==> src/rtl/serial_adder_nbit_if.sv <==
// Handshake and data bundle between a requester and the digit-serial adder.
interface serial_adder_nbit_if #(
    parameter int unsigned WIDTH = 8
);
    logic             start;
    logic [WIDTH-1:0] a;
    logic [WIDTH-1:0] b;
    logic             carryin;
    logic [WIDTH-1:0] sum;
    logic             carryout;
    logic             overflow;
    logic             busy;
    logic             done;

    // Requester side: issues operands, observes result and status.
    modport master (
        output start, a, b, carryin,
        input  sum, carryout, overflow, busy, done
    );

    // Adder side: accepts operands, presents registered result and status.
    modport slave (
        input  start, a, b, carryin,
        output sum, carryout, overflow, busy, done
    );
endinterface

==> src/rtl/serial_adder_nbit.sv <==
// Digit-serial adder: adds two WIDTH-bit operands plus carry-in, DIGIT bits per
// clock, LSB digit first. Result, carry-out and signed overflow are committed
// together when the last digit completes and held until the next commit.
module serial_adder_nbit #(
    parameter int unsigned WIDTH = 8,
    parameter int unsigned DIGIT = 1
) (
    input  logic               clk,
    input  logic               rst,
    serial_adder_nbit_if.slave bus
);

    localparam int unsigned N     = WIDTH / DIGIT;
    localparam int unsigned CNT_W = (N > 1) ? $clog2(N) : 1;

    typedef enum logic [1:0] {
        ST_IDLE = 2'd0,
        ST_RUN  = 2'd1,
        ST_DONE = 2'd2
    } state_e;

    state_e             state_q, state_d;
    logic [WIDTH-1:0]   opa_q, opa_d;
    logic [WIDTH-1:0]   opb_q, opb_d;
    logic [WIDTH-1:0]   res_q, res_d;
    logic               carry_q, carry_d;
    logic [CNT_W-1:0]   count_q, count_d;
    logic [WIDTH-1:0]   sum_q, sum_d;
    logic               carryout_q, carryout_d;
    logic               overflow_q, overflow_d;
    logic               busy_q, busy_d;
    logic               done_q, done_d;

    logic [DIGIT-1:0]   dig_sum_c;
    logic               dig_cout_c;
    logic               dig_cmsb_c;

    // Ripple adder over the current low digit; also exposes the carry into the
    // digit's top bit, which on the final digit is the carry into the sum MSB.
    always_comb begin
        logic c;
        c          = carry_q;
        dig_sum_c  = '0;
        dig_cmsb_c = carry_q;
        for (int i = 0; i < int'(DIGIT); i++) begin
            if (i == int'(DIGIT) - 1) begin
                dig_cmsb_c = c;
            end
            dig_sum_c[i] = opa_q[i] ^ opb_q[i] ^ c;
            c            = (opa_q[i] & opb_q[i]) | (c & (opa_q[i] ^ opb_q[i]));
        end
        dig_cout_c = c;
    end

    // Next-state and datapath control: IDLE -> RUN (N digits) -> DONE -> IDLE.
    always_comb begin
        state_d    = state_q;
        opa_d      = opa_q;
        opb_d      = opb_q;
        res_d      = res_q;
        carry_d    = carry_q;
        count_d    = count_q;
        sum_d      = sum_q;
        carryout_d = carryout_q;
        overflow_d = overflow_q;
        busy_d     = 1'b0;
        done_d     = 1'b0;

        case (state_q)
            ST_IDLE: begin
                if (bus.start) begin
                    opa_d   = bus.a;
                    opb_d   = bus.b;
                    carry_d = bus.carryin;
                    res_d   = '0;
                    count_d = '0;
                    busy_d  = 1'b1;
                    state_d = ST_RUN;
                end
            end
            ST_RUN: begin
                busy_d  = 1'b1;
                opa_d   = opa_q >> DIGIT;
                opb_d   = opb_q >> DIGIT;
                carry_d = dig_cout_c;
                res_d   = WIDTH'({dig_sum_c, res_q} >> DIGIT);
                count_d = count_q + CNT_W'(1);
                if (count_q == CNT_W'(N - 1)) begin
                    sum_d      = res_d;
                    carryout_d = dig_cout_c;
                    overflow_d = dig_cout_c ^ dig_cmsb_c;
                    busy_d     = 1'b0;
                    done_d     = 1'b1;
                    state_d    = ST_DONE;
                end
            end
            ST_DONE: begin
                state_d = ST_IDLE;
            end
            default: begin
                state_d = ST_IDLE;
            end
        endcase
    end

    // State and datapath registers; synchronous reset aborts any operation.
    always_ff @(posedge clk) begin
        if (rst) begin
            state_q    <= ST_IDLE;
            opa_q      <= '0;
            opb_q      <= '0;
            res_q      <= '0;
            carry_q    <= 1'b0;
            count_q    <= '0;
            sum_q      <= '0;
            carryout_q <= 1'b0;
            overflow_q <= 1'b0;
            busy_q     <= 1'b0;
            done_q     <= 1'b0;
        end else begin
            state_q    <= state_d;
            opa_q      <= opa_d;
            opb_q      <= opb_d;
            res_q      <= res_d;
            carry_q    <= carry_d;
            count_q    <= count_d;
            sum_q      <= sum_d;
            carryout_q <= carryout_d;
            overflow_q <= overflow_d;
            busy_q     <= busy_d;
            done_q     <= done_d;
        end
    end

    assign bus.sum      = sum_q;
    assign bus.carryout = carryout_q;
    assign bus.overflow = overflow_q;
    assign bus.busy     = busy_q;
    assign bus.done     = done_q;

endmodule

==> src/flat_wrapper.sv <==
// flat-port wrapper written by rule: the top's interface ports become plain ports
module serial_adder_nbit_flat 
#(
    parameter int unsigned WIDTH = 8,
    parameter int unsigned DIGIT = 1
)
  (clk, rst, bus_start, bus_a, bus_b, bus_carryin, bus_sum, bus_carryout, bus_overflow, bus_busy, bus_done);
  serial_adder_nbit_if #(.WIDTH(WIDTH)) bus_i ();
  input  logic clk;
  input  logic rst;
  input wire logic [$bits(bus_i.start)-1:0] bus_start;
  input wire logic [$bits(bus_i.a)-1:0] bus_a;
  input wire logic [$bits(bus_i.b)-1:0] bus_b;
  input wire logic [$bits(bus_i.carryin)-1:0] bus_carryin;
  output wire logic [$bits(bus_i.sum)-1:0] bus_sum;
  output wire logic [$bits(bus_i.carryout)-1:0] bus_carryout;
  output wire logic [$bits(bus_i.overflow)-1:0] bus_overflow;
  output wire logic [$bits(bus_i.busy)-1:0] bus_busy;
  output wire logic [$bits(bus_i.done)-1:0] bus_done;
  assign bus_i.start = bus_start;
  assign bus_i.a = bus_a;
  assign bus_i.b = bus_b;
  assign bus_i.carryin = bus_carryin;
  assign bus_sum = bus_i.sum;
  assign bus_carryout = bus_i.carryout;
  assign bus_overflow = bus_i.overflow;
  assign bus_busy = bus_i.busy;
  assign bus_done = bus_i.done;
  serial_adder_nbit #(.WIDTH(WIDTH), .DIGIT(DIGIT)) u_core (.clk(clk), .rst(rst), .bus(bus_i));
endmodule
==> config.mk <==
export PLATFORM = ihp-sg13g2
export DESIGN_NAME = serial_adder_nbit_flat
export DESIGN_NICKNAME = d
export VERILOG_FILES = /design/src/rtl/serial_adder_nbit_if.sv /design/src/rtl/serial_adder_nbit.sv /design/src/flat_wrapper.sv
export SDC_FILE = /design/constraint.sdc
export NUM_CORES = 1
export LEC_CHECK = 0
export BUFFER_PORTS_ARGS = -buffer_cell sg13g2_buf_2
export CAP_MARGIN = 20
export CELL_PAD_IN_SITES_DETAIL_PLACEMENT = 2
export CELL_PAD_IN_SITES_GLOBAL_PLACEMENT = 2
export CORE_UTILIZATION = 39
export DETAILED_ROUTE_END_ITERATION = 10
export HOLD_SLACK_MARGIN = 0.08
export PLACE_DENSITY = 0.91
export SETUP_SLACK_MARGIN = 0.15
export SKIP_CTS_REPAIR_TIMING = 1
export SLEW_MARGIN = 40
export SYNTH_ARGS = -nofsm -noshare
export SYNTH_HDL_FRONTEND = slang
export SYNTH_SLANG_ARGS = --single-unit
==> constraint.sdc <==
create_clock -name clk -period 1.3 [get_ports clk]
set_clock_uncertainty 0.05 [all_clocks]
set_input_delay 0.26 -clock clk [delete_from_list [all_inputs] [get_ports clk]]
set_output_delay 0.26 -clock clk [all_outputs]
set_load 0.01 [all_outputs]
======== Word level (Yosys, flattened, before mapping) ========
Cells that the tools add are included.
Widths: inputs -> output; s select.
storage, ports and cells
  bits in registers ....................... 42
  input bits .............................. 20
  output and inout port bits .............. 12
  word-level logic and storage cells ...... 46
cells by class
  $add $sub $neg .......................... 1
  eq/ne operators ......................... 4
  muxes and demuxes ....................... 17
  bitwise operators ....................... 7
  reduce and logical (&&, ||, !) cells .... 6
operators with widths
  cell                 count
  $pmux 8 s2           3
  $mux 8               3
  $pmux 3 s2           1
  $reduce_and 2->1     3
  $mux 1               4
  $mux 2               2
  $pmux 1 s2           2
  $pmux 2 s2           1
  $add 3x1->3 const B  1
  $eq 3x3->1 const B   1
  $mux 3               1
  $xor 1x1->1          3
  $and 1x1->1          2
  $eq 2x1->1 const B   1
  $logic_not 2->1      1
  $ne 2x1->1 const B   1
  $ne 2x2->1 const B   1
  $reduce_bool 2->1    1
  $reduce_or 2->1      1
  $not 1->1            1
  $or 1x1->1           1

======== Longest topological paths before layout ========
Gate-level depths: netlist of run 1.
  word-level depth ........................ 4
  mapped depth ............................ 6
  depth with buffers taken out ............ 4

======== Worst setup path after synthesis of run 1 ========
OpenSTA, ideal clock, no wires.
  path type ............................... register -> register
  start point ............................. reg u_core.state_q[0]
  end point ............................... reg u_core.carryout_q (netlist: u_core.bus.carryout)
  arrival time ............................ 0.758 ns
  path slack .............................. 0.366 ns
  cell stages (with the launch flop) ...... 6
  cells stage by stage .................... dfrbpq_1 -> nand4_1 -> or2_2 -> buf_8 -> nor2_2 -> nor3_2
between the ends
  longest elaborated chain between the ends .. 2
RTL lines
  what                               line                      source
  from (decl)                        serial_adder_nbit.sv:22   state_e state_q, state_d;
  from (signal assigned)             serial_adder_nbit.sv:121  state_q <= state_d;
  $eq 2x1->1                         serial_adder_nbit.sv:69   case (state_q)
  $reduce_and 2->1 (no source line)  n/a
  to (signal assigned)               serial_adder_nbit.sv:128  carryout_q <= carryout_d;
  to (decl)                          serial_adder_nbit.sv:29   logic carryout_q, carryout_d;
No other way between the ends.
A chain may end at the register's enable or synchronous reset.

======== Worst setup path in the final report of run 1 ========
  start point ............................. reg u_core.state_q[0]
  end point ............................... reg u_core.sum_q[5] (netlist: u_core.bus.sum[5])
between the ends
  longest elaborated chain between the ends .. 2
RTL lines
  what                               line                      source
  $eq 2x1->1                         serial_adder_nbit.sv:69
  $reduce_and 2->1 (no source line)  n/a
  to (signal assigned)               serial_adder_nbit.sv:127  sum_q <= sum_d;
  to (decl)                          serial_adder_nbit.sv:28   logic [WIDTH-1:0] sum_q, sum_d;
No other way between the ends.

==> results.ini, run 1 <==
[die]
die_width_um = 132
initial_core_util_pct = 40.2
die_area_sq_um = 17400
io_pins = 32
core_sq_um = 9120
die_h_um = 132
tap_cells = 0
num_rows = 25

[synth]
ys_seq_area_share_pct = 54.8
synth.avg_cell_area_sq_um = 18.3
synth_warnings = 1
ys_types = 28
synth_area_leaders = dfrbpq_1 (55%), nor2_1 (9.5%), mux2_1 (7.4%)
synth_area_sq_um = 3670
synth_common_cells = nor2_1 (48), dfrbpq_1 (41), nor3_1 (16)
synthFlopType = dfrbpq_1
synth_area_leader_cell = dfrbpq_1
synth_top_area_share_pct = 54.8
syn-instance-count = 201
ys_seq_elements = 41
synth_most_common_cell = nor2_1

[hold_path]
hold_class = in2reg
holdPathEnd = u_core.opb_q[2]$_SDFFE_PP0P_
min_from = rst
hold_path_depth = 2

[route]
first_iter_violations = 93
drc = 0
routedWlPerCell_um = 23.8
via_per_inst = 5.18
drtPass1Iterations = 4
vias = 1534
postRouteAntennaNets = 0
wirelength_mm = 7.04

[finish]
antenna_cells = 0
syn_to_final_growth_pct = 19.8
fillers = 598
finalNetCount = 311
drive_above_1_share_pct = 23.3

[place]
globalplace.congestion = 0.443
numPortBuffers = 31
place_hpwl_mm = 5.35

[global_route]
antenna_found_initial = 0
grt_pass1_vias = 1713
gr-total-overflow = 0
grt_use_total_pct = 5.84
grt_max_degree = 9
grt_pass1_wl_mm = 11.2

[job]
cap_viol_max_count = 0

[setup_path]
start_kind = flop
critPathArrivalTime_ns = 1.14
r2r_end = u_core.bus.sum[5]$_SDFFE_PP0P_
worstPathMaxFanout = 8
required_ns = 1.36
rr_worst_depth = 5
r2r_setup_slack_ns = 0.22
end_kind = flop
critPathKind = reg2reg
rr_startpoint = u_core.state_q[0]$_SDFFE_PP0P_

[timing]
setup_tns_ns = 0
rsz0062_at_grt = no
finalSetupViolations = 0
fmax_mhz = 929
layout_min_cycle_time_ns = 1.08
hold_violations = 0
drv_fanout = 0
worst_pin_slew_ns = 0.188
slew_violations = 0
whs_ns = 0.160
slew_headroom_pct = 92.5
fin_crit_sh_pct = 82.8

[cts]
cts_tree = done
clk_pin_slew_ns = 0.05
cts_buffers = 9
ctsLongestPathBuffers = 2
clock-sinks = 41
ctsRootBufferMaster = buf_4
clk_latency_ns = 0.23
htreeDepth = 3

[power_and_ir_drop]
leakagePower_nw = 307
ir_drop_mv = 3.45
p_per_area_nw_per_um2 = 582

[run_status]
status = finished, final reports clean

## final cells by class
| cell class | count | area, sq um | area share [%] |
|---|---|---|---|
| Sequential cell | 41 | 2010 | 45.7 |
| Multi-Input combinational cell | 144 | 1450 | 33.0 |
| Timing Repair Buffer | 52 | 457 | 10.4 |
| Tie cell | 41 | 298 | 6.77 |
| Clock buffer | 9 | 131 | 2.97 |
| Clock inverter | 7 | 38.1 | 0.867 |
| Inverter | 2 | 10.9 | 0.248 |
## cell usage in the layout, fill, tap and decap left out, types with 10 or more instances in the layout
master,instances
a22oi_1,10
buf_1,14
buf_2,36
buf_4,11
dfrbpq_1,40
mux2_1,15
nand2_1,13
nor2_1,48
nor3_1,16
tiehi,41
## through the flow
| stage | std cells | instance area [sq um] | util (%) | worst slack [ns] | power, mW |
|---|---|---|---|---|---|
| after detailed placement | 279 | 4210 | 46.2 | 0.106 | 1.99 |
| after CTS | 295 | 4380 | 48.0 | 0.115 | 2.57 |
| after global placement | 279 | 4210 | 46.2 | 0.183 | 1.98 |
| after floorplan | 241 | 3960 | - | 0.366 | 1.94 |
| final | 296 | 4400 | 48.2 | 0.223 | 2.56 |
| after global routing | 296 | 4400 | 48.2 | 0.143 | 2.66 |
## layer usage
metal / wire length [um] / global-route usage [%]
Metal5: 2 / 0
Metal4: 30 / 0
Metal3: 2570 / 7.39
Metal2: 4440 / 17.3
## kinds of logic after synthesis
| kind of cell | synth area share [%] |
|---|---|
| other | 0.198 |
| AO/OA/AOI/OAI | 8.35 |
| multiplexers | 7.42 |
| buffers and inverters | 5.54 |
| XOR/XNOR | 0.791 |
| flip-flops | 54.8 |
| AND/OR/NAND/NOR | 22.9 |
## critical path: stages (launching register included)
cell and delay (ns):
dfrbpq_2 0.24, nand4_1 0.19, or2_2 0.24, buf_4 0.13
nand2_2 0.05, a21oi_2 0.06
## how the worst max path moves through the flow
stage                                        start                                to  slack [ns]
floorplan           u_core.state_q[0]$_SDFFE_PP0P_  u_core.bus.carryout$_SDFFE_PP0P_        0.37
global placement                         bus_start      u_core.res_q[4]$_SDFFE_PP0P_        0.18
detailed placement                       bus_start      u_core.res_q[1]$_SDFFE_PP0P_        0.11
CTS                 u_core.state_q[0]$_SDFFE_PP0P_      u_core.res_q[1]$_SDFFE_PP0P_        0.11
global route        u_core.state_q[0]$_SDFFE_PP0P_    u_core.bus.sum[5]$_SDFFE_PP0P_        0.14
finish              u_core.state_q[0]$_SDFFE_PP0P_    u_core.bus.sum[5]$_SDFFE_PP0P_        0.22
## registers in the layout (all words and copies together) (netlist names)
name                 flops
u_core.bus.busy          1
u_core.bus.carryout      1
u_core.bus.done          1
u_core.bus.overflow      1
u_core.bus.sum           8
u_core.carry_q           1
u_core.count_q           3
u_core.opa_q             8
u_core.opb_q             8
u_core.res_q             7
u_core.state_q           2
## report_power, final
part / switching (mW) / internal, mW / total [mW]
combinational: 0.104 / 0.0872 / 0.191
sequential: 0.0242 / 1.76 / 1.78
clock: 0.310 / 0.271 / 0.581
No activity file was read; power rests on OpenSTA's default activity.
==> run 2, diff against run 1 <==
--- a/config.mk
+++ b/config.mk
@@ -9,10 +9,10 @@
 export CAP_MARGIN = 20
 export CELL_PAD_IN_SITES_DETAIL_PLACEMENT = 2
 export CELL_PAD_IN_SITES_GLOBAL_PLACEMENT = 2
-export CORE_UTILIZATION = 39
+export CORE_UTILIZATION = 35
 export DETAILED_ROUTE_END_ITERATION = 10
 export HOLD_SLACK_MARGIN = 0.08
-export PLACE_DENSITY = 0.91
+export PLACE_DENSITY = 0.86
 export SETUP_SLACK_MARGIN = 0.15
 export SKIP_CTS_REPAIR_TIMING = 1
 export SLEW_MARGIN = 40
==> constraint.sdc (replaced) <==
create_clock -name clk -period 0.97 [get_ports clk]
set_clock_uncertainty 0.05 [all_clocks]
set_input_delay 0.194 -clock clk [delete_from_list [all_inputs] [get_ports clk]]
set_output_delay 0.194 -clock clk [all_outputs]
set_load 0.01 [all_outputs]
==> results.ini, run 2 (synthesis results as in run 1) <==
[die]
initial_core_util_pct = 36.7  ; -3.6 points
die_area_sq_um = 18900  ; +8.3%
io_pins = 32  ; unchanged
die_h_um = 137  ; +4.1%
core_sq_um = 10000  ; +9.7%
die_width_um = 137  ; +4.1%
num_rows = 26  ; +4.0%
tap_cells = 0  ; unchanged

[cts]
ctsRootBufferMaster = buf_4
clk_pin_slew_ns = 0.05  ; about the same
clock-sinks = 41  ; unchanged
clk_latency_ns = 0.23  ; about the same
htreeDepth = 3  ; unchanged
cts_tree = done
ctsLongestPathBuffers = 2  ; unchanged
cts_buffers = 9  ; unchanged

[global_route]
antenna_found_initial = 0  ; unchanged
grt_max_degree = 9  ; unchanged
grt_pass1_vias = 1763  ; +2.9%
gr-total-overflow = 0  ; unchanged
grt_use_total_pct = 5.38  ; -0.45 points
grt_pass1_wl_mm = 11.6  ; +3.0%

[route]
drc = 0  ; unchanged
via_per_inst = 5.36  ; +3.5%
first_iter_violations = 90  ; -3.2%
wirelength_mm = 8.00  ; +14%
drtPass1Iterations = 4  ; unchanged
routedWlPerCell_um = 25.7  ; +7.8%
vias = 1673  ; +9.1%
postRouteAntennaNets = 0  ; unchanged

[power_and_ir_drop]
p_comb_share_pct = 9.6  ; +2.1 points
swShare_pct = 17.4  ; +0.30 points
pwr-share-seq_pct = 68.4  ; -1.4 points
p_per_area_nw_per_um2 = 732  ; +26%
power_mw = 3.50  ; +37%
leakagePower_nw = 347  ; +13%
clkPwrFrac_pct = 22.0  ; -0.7 points
p_sw_mw = 0.610  ; +39%
internal_power_mw = 2.89  ; +36%
ir_drop_mv = 6.60  ; +91%

[job]
cap_viol_max_count = 0  ; unchanged

[hold_path]
hold_path_depth = 4  ; +2
hold_class = in2reg
holdPathEnd = u_core.carry_q$_SDFFE_PP0P_
min_from = bus_carryin

[place]
dpl_worst_slack_ns = -0.0463  ; -0.152 ns
place_hpwl_mm = 5.38  ; +0.58%
dp.cells = 288  ; +3.2%
numPortBuffers = 31  ; unchanged
dpl-instance-area_sq_um = 4310  ; +2.4%
globalplace.congestion = 0.462  ; +4.2%

[finish]
syn_to_final_growth_pct = 30.3
multiInputGateArea_sq_um = 1560  ; +7.6%
final-seq-area_sq_um = 2020  ; +0.27%
drive_above_1_share_pct = 32.1  ; +8.7 points
antenna_cells = 0  ; unchanged
final_util_pct = 47.8  ; -0.41 points
final_common_cell = nor2_1
finalNetCount = 327  ; +5.1%
fillers = 654  ; +9.4%
layout_common_cells = nor2_1 (44), tiehi (41), buf_2 (37), dfrbpq_1 (37), buf_1 (21)
design_area_sq_um = 4780  ; +8.7%
final_cells = 312  ; +5.4%

[timing]
setup_tns_ns = -0.539  ; -0.539 ns
drv_fanout = 0  ; unchanged
layout_min_cycle_time_ns = 1.04  ; -0.0328 ns
worst_pin_slew_ns = 0.203  ; +0.0152 ns
slew_headroom_pct = 91.9  ; -0.61 points
fmax_mhz = 958  ; +3.1%
fin_crit_sh_pct = 108  ; +25 points
hold_violations = 0  ; unchanged
rsz0062_at_grt = yes
fin_ws_ns = -0.0741  ; -0.297 ns
whs_ns = 0.190  ; +0.0301 ns
slew_violations = 0  ; unchanged
finalSetupViolations = 12  ; +12

[setup_path]
required_ns = 1.03  ; -0.33 ns
critPathArrivalTime_ns = 1.11  ; -0.03 ns
worstPathMaxFanout = 8  ; unchanged
r2r_setup_slack_ns = -0.07  ; -0.30 ns
r2r_end = u_core.bus.sum[0]$_SDFFE_PP0P_
rr_startpoint = u_core.state_q[0]$_SDFFE_PP0P_
rr_worst_depth = 6  ; +1
start_kind = flop
critPathKind = reg2reg
end_kind = flop

[run_status]
status = finished with violations
failed_checks = negative setup slack

==> run 2: cell types whose count changed in the layout (fill, tap and decap cells not counted), sizes merged <==
| cell | change |
|---|---|
| buf | +16 |
==> run 2: routing by layer <==
layer / up-vias / global-route usage [%] / wire, um
Metal2: 773 / 14.8 / 5040
Metal1: 884 / - / -
Metal5: - / 0 / 0
Metal3: 16 / 7.66 / 2890
Metal4: 0 / 0 / 76
==> run 2: power groups by stage <==
| stage | clock [mW] | combinational, mW | sequential [mW] |
|---|---|---|---|
| floorplan | 0 | 0.201 | 2.41 |
| global placement | 0 | 0.253 | 2.42 |
| detailed placement | 0 | 0.262 | 2.42 |
| CTS | 0.804 | 0.266 | 2.39 |
| global route | 0.879 | 0.372 | 2.39 |
| finish | 0.770 | 0.337 | 2.39 |
==> run 2: worst max path at each step <==
stage	start	to	slack, ns	depth (start not counted)
3_3_place_gp	bus_start	u_core.res_q[5]$_SDFFE_PP0P_	-0.02	6
2_1_floorplan	u_core.state_q[0]$_SDFFE_PP0P_	u_core.bus.sum[3]$_SDFFE_PP0P_	0.07	5
5_1_grt	u_core.state_q[0]$_SDFFE_PP0P_	u_core.bus.overflow$_SDFFE_PP0P_	-0.13	5
6_report	u_core.state_q[0]$_SDFFE_PP0P_	u_core.bus.sum[0]$_SDFFE_PP0P_	-0.07	6
3_5_place_dp	bus_start	u_core.opb_q[6]$_SDFFE_PP0P_	-0.05	6
4_1_cts	u_core.state_q[0]$_SDFFE_PP0P_	u_core.bus.sum[1]$_SDFFE_PP0P_	-0.06	6
==> run 2: worst max-delay path, stage by stage, from the launching register on <==
cell,delay (ns)
dfrbpq_2,0.21
nand4_1,0.15
buf_1,0.12
or2_2,0.17
buf_8,0.10
nand2_1,0.05
a21oi_1,0.06
==> run 2: area by class of cell <==
cell class,count,area share [%]
Multi-Input combinational cell,144,32.7
Timing Repair Buffer,68,15.1
Clock inverter,7,0.797
Sequential cell,41,42.2
Tie cell,41,6.22
Inverter,2,0.266
Clock buffer,9,2.73
==> run 3, diff against run 2 <==
--- a/config.mk
+++ b/config.mk
@@ -9,10 +9,11 @@
 export CAP_MARGIN = 20
 export CELL_PAD_IN_SITES_DETAIL_PLACEMENT = 2
 export CELL_PAD_IN_SITES_GLOBAL_PLACEMENT = 2
-export CORE_UTILIZATION = 35
+export CORE_UTILIZATION = 36
+export CTS_BUF_LIST = sg13g2_buf_4 sg13g2_buf_8
 export DETAILED_ROUTE_END_ITERATION = 10
 export HOLD_SLACK_MARGIN = 0.08
-export PLACE_DENSITY = 0.86
+export PLACE_DENSITY_LB_ADDON = 0.1
 export SETUP_SLACK_MARGIN = 0.15
 export SKIP_CTS_REPAIR_TIMING = 1
 export SLEW_MARGIN = 40
==> results.ini, run 3 (synthesis results as in run 1) <==
[global_route]
grt_max_degree = 9  ; unchanged
antenna_found_initial = 0  ; unchanged
grt_pass1_wl_mm = 11.1  ; -4.4%
metal4_usage_pct = 0  ; unchanged
grt.busiest_layer = Metal2
grt_use_total_pct = 5.39  ; +0.011 points
grtUsagemetal3_pct = 8.67  ; +1.0 points
metal2_usage_pct = 13.4  ; -1.3 points
gr-total-overflow = 0  ; unchanged
grt_pass1_vias = 1829  ; +3.7%

[setup_path]
max_stage_delay_ns = 0.21  ; about the same
start_kind = flop
crit_path_top_delay_cell = dfrbpq_2
path_buf_inv = 3  ; +1
worstPathMaxFanout = 5  ; -3
r2r_setup_slack_ns = -0.02  ; +0.05 ns
end_kind = flop
cp_common_cell = buf_8
critPathKind = reg2reg
critPathArrivalTime_ns = 1.05  ; -0.06 ns
required_ns = 1.03  ; about the same
worstPathCellList = buf_8, or2_2, buf_8, buf_8, o21ai_1, a21oi_1
crit_family = buffers and inverters

[finish]
final_common_cell = tiehi
finalNetCount = 334  ; +2.1%
drive_above_1_share_pct = 37.3  ; +5.3 points
final_util_pct = 50.6  ; +2.8 points
antenna_cells = 0  ; unchanged
syn_to_final_growth_pct = 36.1
layout_common_cells = tiehi (41), nor2_1 (36), buf_2 (34), dfrbpq_1 (34), buf_1 (25)

[die]
tap_cells = 0  ; unchanged
die_width_um = 136  ; -1.0%
die_h_um = 136  ; -1.0%
num_rows = 26  ; unchanged
initial_core_util_pct = 37.2  ; +0.53 points
io_pins = 32  ; unchanged
die_area_sq_um = 18500  ; -2.1%
core_sq_um = 9860  ; -1.4%

[timing]
worst_pin_slew_ns = 0.170  ; -0.0331 ns
fin_ws_ns = -0.0228  ; +0.0513 ns
rsz0062_at_grt = yes
hold_violations = 0  ; unchanged
fmax_mhz = 1010  ; +5.2%
fin_crit_sh_pct = 102  ; -5.3 points
slew_violations = 0  ; unchanged
layout_min_cycle_time_ns = 0.993  ; -0.0513 ns
whs_ns = 0.196  ; +0.00612 ns
setup_tns_ns = -0.0797  ; +0.459 ns
slew_headroom_pct = 93.2  ; +1.3 points
finalSetupViolations = 7  ; -5
drv_fanout = 0  ; unchanged

[cts]
clk_latency_ns = 0.23  ; about the same
clk_pin_slew_ns = 0.05  ; about the same
cts_buffers = 9  ; unchanged
ctsLongestPathBuffers = 2  ; unchanged
clock-sinks = 41  ; unchanged
htreeDepth = 3  ; unchanged
ctsRootBufferMaster = buf_4
cts_tree = done

[route]
vias = 1603  ; -4.2%
via_per_inst = 5.03  ; -6.3%
routedWlPerCell_um = 23.0  ; -10%
wl_metal4_um = 87  ; +14%
wl_metal2_mm = 4.26  ; -15%
first_iter_violations = 73  ; -19%
drc = 0  ; unchanged
wirelength_mm = 7.33  ; -8.4%
drtPass1Iterations = 4  ; unchanged
postRouteAntennaNets = 0  ; unchanged
route.metal3.wl_mm = 2.98  ; +3.1%

[power_and_ir_drop]
leakagePower_nw = 328  ; -5.4%
ir_drop_mv = 7.34  ; +11%
p_per_area_nw_per_um2 = 709  ; -3.2%
power_mw = 3.54  ; +1.1%

[run_status]
failed_checks = negative setup slack
status = finished with violations

[job]
cap_viol_max_count = 0  ; unchanged

[hold_path]
hold_class = in2reg

[place]
numPortBuffers = 31  ; unchanged
place_hpwl_mm = 5.25  ; -2.5%
globalplace.congestion = 0.453  ; -1.9%
dpl_worst_slack_ns = -0.0592  ; -0.0129 ns

[run 3: cell type report]
type	instances	area [sq um]
Clock buffer	9	131
Clock inverter	7	38.1
Fill cell	629	4870
Inverter	2	10.9
Multi-Input combinational cell	144	1600
Sequential cell	41	2020
Tie cell	41	298
Timing Repair Buffer	75	893
[run 3: tightest hold or removal path: stages]
cell and delay, ns:
buf_2 0.07, nand3b_1 0.04, and2_1 0.08, a21oi_1 0.06
[run 3: path summary, 6_finish.rpt]
| check | startpoint | endpoint | cells past startpoint |
|---|---|---|---|
| min | bus_carryin | u_core.carry_q$_SDFFE_PP0P_ | 4 |
| max reg2reg | u_core.state_q[1]$_SDFFE_PP0P_ | u_core.count_q[1]$_SDFFE_PP0P_ | 6 |
| min reg2reg | u_core.bus.sum[3]$_SDFFE_PP0P_ | u_core.bus.sum[3]$_SDFFE_PP0P_ | 2 |
| max | u_core.state_q[1]$_SDFFE_PP0P_ | u_core.count_q[1]$_SDFFE_PP0P_ | 6 |
[run 3: per-stage QoR]
stage,area [sq um],std cells
after floorplan,4000,241
after global placement,4360,293
after detailed placement,4360,293
after CTS,4530,309
after global routing,4990,319
final,4990,319
[run 3: routing by layer]
layer   up-vias  part of all wire, %
Metal3       10                   41
Metal5        -                    0
Metal4        0                  1.2
Metal2      692                   58
Metal1      901                    -
[run 3: power breakdown]
| group | switching, mW | internal [mW] |
|---|---|---|
| Clock | 0.430 | 0.363 |
| Combinational | 0.168 | 0.184 |
| Sequential | 0.0298 | 2.36 |
